**src/rtl/if_stage_if.sv**
```systemverilog
// Fetch-stage bundle: stall/redirect inputs, instruction-memory port and IF/ID outputs.
// master = the fetch stage, slave = its surroundings (hazard logic, imem, decode).
interface if_stage_if;
    logic        stall;
    logic        redirect_valid;
    logic [31:0] redirect_target;
    logic [31:0] imem_rdata;
    logic [31:0] imem_addr;
    logic        imem_en;
    logic [31:0] id_pc;
    logic [31:0] id_inst;
    logic        id_valid;
    logic        addr_err;

    modport master (
        input  stall, redirect_valid, redirect_target, imem_rdata,
        output imem_addr, imem_en, id_pc, id_inst, id_valid, addr_err
    );

    modport slave (
        output stall, redirect_valid, redirect_target, imem_rdata,
        input  imem_addr, imem_en, id_pc, id_inst, id_valid, addr_err
    );
endinterface

```
**src/rtl/if_stage.sv**
```systemverilog
// Instruction fetch stage: PC register, IF/ID pipeline register, redirect and stall handling.
// Optional macro DELAY_SLOT_EN: keep the word fetched alongside a redirect instead of flushing it.
module if_stage #(
    parameter logic [31:0] RESET_PC = 32'h0000_0000,
    parameter logic [31:0] NOP_INST = 32'h0000_0000
) (
    input  logic        clk,
    input  logic        rst,
    if_stage_if.master  bus
);

    localparam int unsigned XLEN = 32;

    logic [XLEN-1:0] pc_q,      pc_d;
    logic [XLEN-1:0] id_pc_q,   id_pc_d;
    logic [XLEN-1:0] id_inst_q, id_inst_d;
    logic            id_valid_q, id_valid_d;
    logic            addr_err_q, addr_err_d;

    // Next-state: a stall freezes everything and drops any redirect that cycle.
    always_comb begin
        pc_d       = pc_q;
        id_pc_d    = id_pc_q;
        id_inst_d  = id_inst_q;
        id_valid_d = id_valid_q;
        addr_err_d = 1'b0;
        if (!bus.stall) begin
            id_pc_d = pc_q;
            if (bus.redirect_valid) begin
                pc_d       = {bus.redirect_target[XLEN-1:2], 2'b00};
                addr_err_d = |bus.redirect_target[1:0];
`ifdef DELAY_SLOT_EN
                id_inst_d  = bus.imem_rdata;
                id_valid_d = 1'b1;
`else
                id_inst_d  = NOP_INST;
                id_valid_d = 1'b0;
`endif
            end else begin
                pc_d       = pc_q + XLEN'(4);
                id_inst_d  = bus.imem_rdata;
                id_valid_d = 1'b1;
            end
        end
    end

    always_ff @(posedge clk) begin
        if (rst) begin
            pc_q       <= RESET_PC;
            id_pc_q    <= '0;
            id_inst_q  <= NOP_INST;
            id_valid_q <= 1'b0;
            addr_err_q <= 1'b0;
        end else begin
            pc_q       <= pc_d;
            id_pc_q    <= id_pc_d;
            id_inst_q  <= id_inst_d;
            id_valid_q <= id_valid_d;
            addr_err_q <= addr_err_d;
        end
    end

    assign bus.imem_addr = pc_q;
    assign bus.imem_en   = ~rst & ~bus.stall;
    assign bus.id_pc     = id_pc_q;
    assign bus.id_inst   = id_inst_q;
    assign bus.id_valid  = id_valid_q;
    assign bus.addr_err  = addr_err_q;

endmodule

```
**src/flat_wrapper.sv**
```systemverilog
// flat-port wrapper written by rule: the top's interface ports become plain ports
module if_stage_flat 
#(
    parameter logic [31:0] RESET_PC = 32'h0000_0000,
    parameter logic [31:0] NOP_INST = 32'h0000_0000
)
  (clk, rst, bus_stall, bus_redirect_valid, bus_redirect_target, bus_imem_rdata, bus_imem_addr, bus_imem_en, bus_id_pc, bus_id_inst, bus_id_valid, bus_addr_err);
  if_stage_if bus_i ();
  input  logic clk;
  input  logic rst;
  input wire logic [$bits(bus_i.stall)-1:0] bus_stall;
  input wire logic [$bits(bus_i.redirect_valid)-1:0] bus_redirect_valid;
  input wire logic [$bits(bus_i.redirect_target)-1:0] bus_redirect_target;
  input wire logic [$bits(bus_i.imem_rdata)-1:0] bus_imem_rdata;
  output wire logic [$bits(bus_i.imem_addr)-1:0] bus_imem_addr;
  output wire logic [$bits(bus_i.imem_en)-1:0] bus_imem_en;
  output wire logic [$bits(bus_i.id_pc)-1:0] bus_id_pc;
  output wire logic [$bits(bus_i.id_inst)-1:0] bus_id_inst;
  output wire logic [$bits(bus_i.id_valid)-1:0] bus_id_valid;
  output wire logic [$bits(bus_i.addr_err)-1:0] bus_addr_err;
  assign bus_i.stall = bus_stall;
  assign bus_i.redirect_valid = bus_redirect_valid;
  assign bus_i.redirect_target = bus_redirect_target;
  assign bus_i.imem_rdata = bus_imem_rdata;
  assign bus_imem_addr = bus_i.imem_addr;
  assign bus_imem_en = bus_i.imem_en;
  assign bus_id_pc = bus_i.id_pc;
  assign bus_id_inst = bus_i.id_inst;
  assign bus_id_valid = bus_i.id_valid;
  assign bus_addr_err = bus_i.addr_err;
  if_stage #(.RESET_PC(RESET_PC), .NOP_INST(NOP_INST)) u_core (.clk(clk), .rst(rst), .bus(bus_i));
endmodule
```
**config.mk**
```make
export PLATFORM = ihp-sg13g2
export DESIGN_NAME = if_stage_flat
export DESIGN_NICKNAME = d
export VERILOG_FILES = /design/src/rtl/if_stage_if.sv /design/src/rtl/if_stage.sv /design/src/flat_wrapper.sv
export SDC_FILE = /design/constraint.sdc
export NUM_CORES = 1
export LEC_CHECK = 0
export ABC_AREA = 1
export CAP_MARGIN = 20
export CORE_MARGIN = 20
export CORE_UTILIZATION = 61
export DETAILED_ROUTE_END_ITERATION = 16
export DONT_BUFFER_PORTS = 1
export MAX_ROUTING_LAYER = Metal4
export PLACE_DENSITY = 0.85
export RECOVER_POWER = 25
export SYNTH_ARGS = -nofsm -noshare
export SYNTH_HDL_FRONTEND = slang
export SYNTH_SLANG_ARGS = --single-unit
```
**constraint.sdc**
```tcl
create_clock -name clk -period 2.7 [get_ports clk]
set_input_delay 0.81 -clock clk [delete_from_list [all_inputs] [get_ports clk]]
set_output_delay 0.81 -clock clk [all_outputs]
set_load 0.01 [all_outputs]
```
==> impl_metrics.json, run 1 <==
{
  "rows": 29,
  "grt_util_all_layers_pct": 13.2,
  "cp_cell_sequence": "nand2_2 > nor3_2 > nand4_1 > nor3_2 > nand4_1 > nor3_2 > nand4_1 > nor3_2 > nand4_1 > buf_2 > nor3_2 > buf_8 > inv_2 > nor2b_2 > nor2_1 > nor2_2 > nand2_1 > a21oi_2",
  "synth_seq_area_share_pct": 59.4,
  "die_y_um": 153,
  "nFillCells": 571,
  "drt_pass1_iterations": 4,
  "antenna_found_initial": 0,
  "nWellTaps": 0,
  "whs_path_depth": 2,
  "status": "finished, violations left",
  "vdd_drop_max_uv": 3130,
  "crit_type": "reg -> reg",
  "worst_r2r_endpoint": "u_core.bus.imem_addr[30]",
  "start_kind": "flip-flop",
  "post-route-cell-area_um2": 8800,
  "path_common_cell": "nor3_2",
  "syn-cell-area_um2": 7750,
  "clock.fmax_mhz": 398,
  "worstMarginPinSlew_ns": 0.319,
  "cap_violations": 0,
  "ctsResizeCount": 0,
  "vias": 3524,
  "critPathCapture": "u_core.bus.imem_addr[30]",
  "tns_ns": 0,
  "worstSetupStartpoint": "u_core.bus.imem_addr[3]",
  "p_seq_share_pct": 69.3,
  "drt_iter0_drc": 187,
  "rsz0062_at_grt": "no",
  "setup_viol": 0,
  "crit_buf_inv": 3,
  "reg2reg_depth": 18,
  "coreArea_um2": 12300,
  "cts_root_buf": "buf_4",
  "synth_common_cells": "dfrbpq_1 (94), a22oi_1 (61), a21oi_1 (60)",
  "ant_nets": 0,
  "p_per_area_nw_per_um2": 330,
  "maxSlewViolCount": 0,
  "wl_per_cell_um": 28.7,
  "io_pins": 167,
  "path_depth": 18,
  "hp-class": "reg -> reg",
  "insertion_delay_ns": 0.33,
  "drive_above_1_share_pct": 5.43,
  "synth_area_leader_cell": "dfrbpq_1",
  "fin_nets": 639,
  "crit_family": "simple AND/OR/NAND/NOR gates",
  "combinationalPowerShare_pct": 4.0,
  "port_buffers": 0,
  "drt_wl_total_mm": 16.4,
  "cts_buffer_depth": 2,
  "r2r_slack_ns": 0.19,
  "place.gp.congestion": 0.746,
  "die_x_um": 153,
  "pre_cts_ws_ns": 0.120,
  "maxSlewHeadroom_pct": 87.3,
  "skew_ns": 0.00302,
  "ys_ff_latch": 94,
  "clk_transition_reported_paths_ns": 0.04,
  "yosys.area.top_type_share_pct": 59.4,
  "rr_startpoint": "u_core.bus.imem_addr[3]",
  "dieArea_um2": 23300,
  "initial_core_util_pct": 63.0,
  "whs_ns": 0.360,
  "synthFlopType": "dfrbpq_1",
  "ys_types": 21,
  "period_minus_slack_ns": 2.51,
  "grt_max_degree": 67,
  "slowest_delay_ns": 0.25,
  "p_clk_share_pct": 26.7,
  "post-route-drc-count": 0,
  "antenna_cells": 0,
  "syn_inst": 465,
  "cts.sinks": 94,
  "switching_share_pct": 15.8,
  "power.switching_mw": 0.459,
  "p_leak_nw": 259,
  "grt_pass1_vias": 3394,
  "setup_slack_ns": 0.187,
  "hold_violations": 0,
  "cpMaxStageDelayCell": "dfrbpq_1",
  "cts_tree": "built",
  "area_growth_syn_to_layout_pct": 13.5,
  "hpwlAfterDp_mm": 13.0,
  "end_kind": "flip-flop",
  "cp_max_fo": 6,
  "grt-ovfl-total": 0,
  "avgViaCountPerCell": 6.17,
  "violations": "max-fanout violations",
  "grt_first_pass_wirelength_mm": 24.8,
  "synth.area.top_cells": "dfrbpq_1 (59%), a22oi_1 (8.5%), a21oi_1 (7.0%)",
  "fin_total_pwr_mw": 2.90,
  "postPlaceCellArea_um2": 8360,
  "dp_cells": 550,
  "p_int_mw": 2.44,
  "synth.most_common_cell": "dfrbpq_1",
  "cts-buffers-inserted": 17,
  "cts_htree_levels": 4,
  "drv_fanout": 1,
  "min_period_over_period_pct": 93.1,
  "final_core_util_pct": 71.4,
  "yosysWarningCount": 1,
  "critical_path_required_ns": 2.91,
  "crit_arrival_ns": 2.72,
  "avgSynthCellArea_um2": 16.7,
  "stdcell_count": 571
}
-- worst min-delay path by stage --
stage	slack (ns)	endpoint	start
after floorplan	0.31	u_core.bus.id_valid	u_core.bus.id_valid
after global placement	0.34	u_core.bus.id_valid	u_core.bus.id_valid
after detailed placement	0.35	u_core.bus.id_inst[13]	u_core.bus.id_inst[13]
after CTS	0.36	u_core.bus.id_inst[13]	u_core.bus.id_inst[13]
after global routing	0.38	u_core.bus.id_inst[18]	u_core.bus.id_inst[18]
final	0.36	u_core.bus.id_inst[13]	u_core.bus.id_inst[13]
-- flip-flops by register name, indices dropped and copies added (netlist names) --
register	flops
u_core.bus.id_inst	32
u_core.bus.id_pc	30
u_core.bus.imem_addr	30
u_core.bus.addr_err	1
u_core.bus.id_valid	1
-- layer usage --
metal	global-route usage, %	up-vias	wire length, um
Metal4	0	0	468
Metal2	24.6	1614	8660
Metal3	14.5	111	7280
Metal1	-	1799	-
Metal5	-	-	0
-- kinds of logic after synthesis --
family / Yosys count / share of synthesized area, %
buffers and inverters: 85 / 6.98
and+or+nand+nor: 131 / 14.0
AOI/OAI and AO/OA: 153 / 19.4
DFF: 94 / 59.4
other: 2 / 0.187
-- layout make-up --
cell class	count	area, um^2	area share [%]
Sequential cell	94	4600	52.4
Tie cell	98	711	8.09
Clock inverter	2	10.9	0.124
Inverter	49	270	3.07
Timing Repair Buffer	27	214	2.43
Multi-Input combinational cell	284	2590	29.5
Clock buffer	17	392	4.46
-- cells in the final DEF, fill, tap and decap left out, drive strengths merged --
master	count
a21oi	61
inv	51
nand2	40
tielo	4
nand4	6
nor3	7
o21ai	31
nor2	49
a22oi	61
tiehi	94
dfrbpq	94
buf	44
nor2b	1
nand3	28
-- worst min-delay path, stage by stage, from the launching register on --
cell and delay, ns:
dfrbpq_1 0.20, a22oi_1 0.09, nor2_1 0.04
-- what timing repair did --
item,in CTS,in global routing
hold buffers,0,0
setup endpoints to repair,0,6
setup buffers,0,2
-- power by group through the flow --
| stage | clock (mW) | sequential, mW | combinational (mW) |
|---|---|---|---|
| final | 0.774 | 2.01 | 0.115 |
| after global routing | 0.834 | 2.02 | 0.133 |
| after CTS | 0.789 | 2.01 | 0.111 |
| after detailed placement | 0 | 2.03 | 0.110 |
| after global placement | 0 | 2.03 | 0.105 |
| after floorplan | 0 | 2.01 | 0.104 |
(Power assumes the default switching activity.)
==> inputs of run 2 (changes only) <==
HOLD_SLACK_MARGIN = 0.05   (was unset)
REMOVE_ABC_BUFFERS = 1   (was unset)
==> run 2 against run 1 <==
The run still ends with max-fanout violations unresolved; flip-flop and latch count stayed put; design area increased by 0.19%; clock skew hardly changed; final cell count increased by 0.18%; utilization is 0.13 points higher; critical endpoint unchanged; largest cell class unchanged.
==> impl_metrics.json, run 2 (synthesis gave the netlist of run 1 again) <==
{
  "antenna_cells": 0,
  "p_clk_share_pct": 26.7,
  "p_leak_nw": 262,
  "wl_per_cell_um": 29.3,
  "antenna_found_initial": 0,
  "wl_metal3_mm": 7.62,
  "hp-class": "reg -> reg",
  "maxSlewHeadroom_pct": 87.8,
  "start_kind": "flip-flop",
  "grt_util_all_layers_pct": 13.4,
  "wl_metal4_um": 509,
  "tns_ns": 0,
  "crit_arrival_ns": 2.70,
  "crit_family": "simple AND/OR/NAND/NOR gates",
  "grt_pass1_vias": 3495,
  "grt_first_pass_wirelength_mm": 25.2,
  "combinationalPowerShare_pct": 4.0,
  "cts_root_buf": "buf_4",
  "initial_core_util_pct": 63.0,
  "clk_transition_reported_paths_ns": 0.04,
  "port_buffers": 0,
  "r2r_slack_ns": 0.22,
  "post-route-cell-area_um2": 8810,
  "insertion_delay_ns": 0.33,
  "cpMaxStageDelayCell": "dfrbpq_1",
  "coreArea_um2": 12300,
  "pre_cts_ws_ns": 0.130,
  "p_per_area_nw_per_um2": 330,
  "cp_cell_sequence": "nand2_2 > nor3_2 > nand4_1 > nor3_2 > nand4_1 > nor3_2 > nand4_1 > nor3_2 > nand4_1 > buf_2 > nor3_2 > buf_8 > inv_2 > nor2b_2 > nor2_1 > nor2_2 > nand2_1 > a21oi_2",
  "p_seq_share_pct": 69.3,
  "ant_nets": 0,
  "crit_type": "reg -> reg",
  "place.gp.congestion": 0.759,
  "drt_wl_total_mm": 16.8,
  "grt_max_degree": 67,
  "vdd_drop_max_uv": 5210,
  "power.switching_mw": 0.460,
  "cts_tree": "built",
  "maxSlewViolCount": 0,
  "area_growth_syn_to_layout_pct": 13.7,
  "wl_metal2_mm": 8.62,
  "min_period_over_period_pct": 92.0,
  "setup_viol": 0,
  "path_common_cell": "nor3_2",
  "nWellTaps": 0,
  "vias": 3463,
  "clock.fmax_mhz": 403,
  "dr.max_layer_used": "Metal4",
  "end_kind": "flip-flop",
  "setup_slack_ns": 0.216,
  "drive_above_1_share_pct": 5.77,
  "dieArea_um2": 23300,
  "violations": "max-fanout violations",
  "drv_fanout": 1,
  "status": "finished, violations left",
  "cts.sinks": 94,
  "die_x_um": 153,
  "crit_buf_inv": 3,
  "grt-ovfl-total": 0,
  "largest_reg_flops": 32,
  "period_minus_slack_ns": 2.48,
  "whs_ns": 0.352,
  "cts_htree_levels": 4,
  "critical_path_required_ns": 2.91,
  "cts-buffers-inserted": 17,
  "drt_pass1_iterations": 4,
  "die_y_um": 153,
  "final_core_util_pct": 71.6,
  "slowest_delay_ns": 0.26,
  "hold_violations": 0,
  "post-route-drc-count": 0,
  "hpwlAfterDp_mm": 13.2,
  "avgViaCountPerCell": 6.05,
  "postPlaceCellArea_um2": 8370,
  "drt_iter0_drc": 235,
  "io_pins": 167,
  "rows": 29,
  "fin_nets": 640,
  "cap_violations": 0,
  "worstMarginPinSlew_ns": 0.307,
  "final_cell_mix": "dfrbpq_1 (94), tiehi (94), a22oi_1 (61), a21oi_1 (60), inv_1 (49)",
  "cts_buffer_depth": 2,
  "skew_ns": 0.00282,
  "cp_max_fo": 6,
  "switching_share_pct": 15.8,
  "p_int_mw": 2.44,
  "ctsResizeCount": 0
}
==> run 2: power by group through the flow <==
stage / Clock, mW / Sequential, mW / Combinational, mW
finish: 0.776 / 2.01 / 0.117
detailed placement: 0 / 2.03 / 0.112
global placement: 0 / 2.03 / 0.107
CTS: 0.791 / 2.01 / 0.113
floorplan: 0 / 2.01 / 0.0857
global route: 0.840 / 2.02 / 0.133
==> run 2: worst paths after layout <==
check	cells after the start	from	end
setup / recovery	18	u_core.bus.imem_addr[2]	u_core.bus.imem_addr[30]
hold / removal	2	u_core.bus.id_valid	u_core.bus.id_valid
setup reg to reg	18	u_core.bus.imem_addr[2]	u_core.bus.imem_addr[30]
hold reg to reg	2	u_core.bus.id_valid	u_core.bus.id_valid
==> run 2: final cells by class <==
type	count	area (um^2)
repair buffers	28	230
tie cells	98	711
multi-input cells	284	2590
clock inverters	2	10.9
inverters	49	270
clock buffers	17	392
fillers	550	3500
flip-flops and latches	94	4600
==> run 2: metrics by stage <==
stage / cells / power (mW)
finish: 572 / 2.91
global route: 572 / 2.99
CTS: 569 / 2.92
detailed placement: 550 / 2.15
global placement: 550 / 2.14
floorplan: 525 / 2.10
==> run 2: tightest hold or removal path, delay by kind of cell (launching register included) <==
family	cells	cell delay, ns
flops	1	0.21
compound gates	1	0.05
simple gates	1	0.06
==> run 2: per-layer routing <==
metal / up-vias / track usage, %
Metal1: 1795 / -
Metal4: 0 / 0
Metal2: 1564 / 24.3
Metal5: - / -
Metal3: 104 / 15.3
==> run 2: what timing repair did <==
| item | 4_1_cts | 5_1_grt |
|---|---|---|
| hold buffers | 0 | 0 |
| endpoints found under the setup margin | 0 | 6 |
| setup buffers | 0 | 3 |
==> inputs of run 3 (changes only) <==
CORE_UTILIZATION = 48   (was 61)
PLACE_DENSITY = 0.7   (was 0.85)
==> run 3 against run 2 <==
The flow still finishes with violations (max-fanout violations); global-route usage shrank 2.0 points; critical path depth shrank 1; clock power grew 2%; clock skew grew 0.0035 ns; non-clock buffer count grew 5; routed wire length grew 2.3%; final cell count grew 0.87%; flip-flop and latch count is the same; clock-buffer cell count is the same; sequential share of layout area shrank 0.075 points; hold slack lost 0.0017 ns; critical path type unchanged; largest cell class unchanged.
==> impl_metrics.json, run 3 (synthesis gave the netlist of run 1 again) <==
{
  "p_seq_share_pct": 68.9,
  "avgViaCountPerCell": 5.89,
  "grt_pass1_vias": 3499,
  "wl_metal2_mm": 8.56,
  "cpMaxStageDelayCell": "dfrbpq_1",
  "wl_metal3_mm": 8.40,
  "cts_tree": "built",
  "worstMarginPinSlew_ns": 0.246,
  "fin_nets": 645,
  "drive_above_1_share_pct": 5.37,
  "grt_max_degree": 67,
  "switching_share_pct": 16.2,
  "cp_max_fo": 6,
  "die_x_um": 167,
  "die_y_um": 167,
  "ctsResizeCount": 0,
  "dieArea_um2": 27900,
  "skew_ns": 0.00629,
  "drv_fanout": 1,
  "critical_path_required_ns": 2.91,
  "dp_cells": 553,
  "grt_first_pass_wirelength_mm": 25.6,
  "hp-class": "reg -> reg",
  "path_common_cell": "nor3_2",
  "maxSlewViolCount": 0,
  "antenna_cells": 0,
  "start_kind": "flip-flop",
  "drt_iter0_drc": 154,
  "nWellTaps": 0,
  "grt_util_all_layers_pct": 11.4,
  "vias": 3399,
  "antenna_found_initial": 0,
  "cts_root_buf": "buf_4",
  "slowest_delay_ns": 0.26,
  "hpwlAfterDp_mm": 13.4,
  "largest_reg_flops": 32,
  "vdd_drop_max_uv": 4040,
  "whs_ns": 0.351,
  "crit_family": "simple AND/OR/NAND/NOR gates",
  "power.switching_mw": 0.474,
  "cts_htree_levels": 4,
  "hold_violations": 0,
  "insertion_delay_ns": 0.34,
  "wl_per_cell_um": 29.7,
  "final_cell_mix": "dfrbpq_1 (94), tiehi (94), a22oi_1 (61), a21oi_1 (60), inv_1 (49)",
  "io_pins": 167,
  "pre_cts_ws_ns": 0.204,
  "cts_post_setup_buffers_inserted": 0,
  "crit_type": "reg -> reg",
  "clk_transition_reported_paths_ns": 0.04,
  "place.gp.congestion": 0.748,
  "drt_wl_total_mm": 17.1,
  "min_period_over_period_pct": 91.5,
  "stdcell_count": 577,
  "period_minus_slack_ns": 2.47,
  "tns_ns": 0,
  "grt-ovfl-total": 0,
  "clock.fmax_mhz": 405,
  "crit_buf_inv": 3,
  "p_per_area_nw_per_um2": 331,
  "port_buffers": 0,
  "end_kind": "flip-flop",
  "cts.sinks": 94,
  "setup_slack_ns": 0.229,
  "p_clk_share_pct": 27.1,
  "area_growth_syn_to_layout_pct": 13.8,
  "drt_pass1_iterations": 4,
  "setup_viol": 0,
  "violations": "max-fanout violations",
  "cts_buffer_depth": 2,
  "p_leak_nw": 440,
  "combinationalPowerShare_pct": 4.0,
  "cts-hold-fix-buffers": 0,
  "initial_core_util_pct": 50.6,
  "cp_cell_sequence": "nand2_2 > nor3_2 > nand4_1 > nor3_2 > nand4_1 > nor3_2 > nand4_1 > nor3_2 > nand4_1 > buf_2 > nor3_2 > buf_2 > buf_1 > nand2_2 > o21ai_1 > nand2_1 > a21oi_1",
  "coreArea_um2": 15300,
  "cts-buffers-inserted": 17,
  "status": "finished, violations left",
  "wl_metal4_um": 189,
  "crit_arrival_ns": 2.68,
  "ant_nets": 0,
  "rsz0062_at_grt": "no",
  "p_int_mw": 2.44,
  "post-route-drc-count": 0,
  "maxSlewHeadroom_pct": 90.2,
  "rows": 32,
  "cap_violations": 0
}
run 3: cell types whose count changed in the layout (fill, tap and decap cells not counted):
cell,change
buf_4,-1
buf_8,-1
buf_1,+7
run 3: final timing paths:
path,cells after the start,endpoint,slack [ns],startpoint
worst max-delay path,17,u_core.bus.imem_addr[29],0.23,u_core.bus.imem_addr[3]
worst min-delay path,2,u_core.bus.id_valid,0.35,u_core.bus.id_valid
worst max register to register,17,u_core.bus.imem_addr[29],0.23,u_core.bus.imem_addr[3]
worst min register to register,2,u_core.bus.id_valid,0.35,u_core.bus.id_valid
run 3: worst reg2reg max path: stages, from the launching register on:
cell      delay (ns)
dfrbpq_1        0.26
nand2_2         0.10
nor3_2          0.10
nand4_1         0.18
nor3_2          0.13
nand4_1         0.25
nor3_2          0.14
nand4_1         0.24
nor3_2          0.13
nand4_1         0.12
buf_2           0.13
nor3_2          0.09
buf_2           0.13
buf_1           0.10
nand2_2         0.06
o21ai_1         0.09
nand2_1         0.06
a21oi_1         0.06
run 3: power groups by stage:
stage                     Sequential [mW]  Combinational [mW]  Clock, mW
final                                2.01               0.115      0.792
after global placement               2.03               0.108          0
after global routing                 2.02               0.133      0.855
after CTS                            2.01               0.112      0.811
after floorplan                      2.01              0.0857          0
after detailed placement             2.04               0.111          0
run 3: layer usage:
layer / part of all wire (%) / global-route usage, %
Metal5: 0 / -
Metal4: 1.1 / 0
Metal3: 49 / 14.2
Metal2: 50 / 19.1
run 3: layout make-up:
class / count / area [um^2]
clock buffer: 17 / 392
clock inverter: 2 / 10.9
fill: 841 / 6500
inverter: 49 / 270
multi-input combinational: 284 / 2590
sequential: 94 / 4600
tie: 98 / 711
timing repair buffer: 33 / 243
run 3: metrics by stage:
stage               area (um^2)  util, %  power (mW)
finish                     8830     57.6        2.92
global route               8830     57.6        3.01
CTS                        8790     57.3        2.94
detailed placement         8380     54.7        2.15
global placement           8380     54.7        2.14
floorplan                  8180        -        2.10
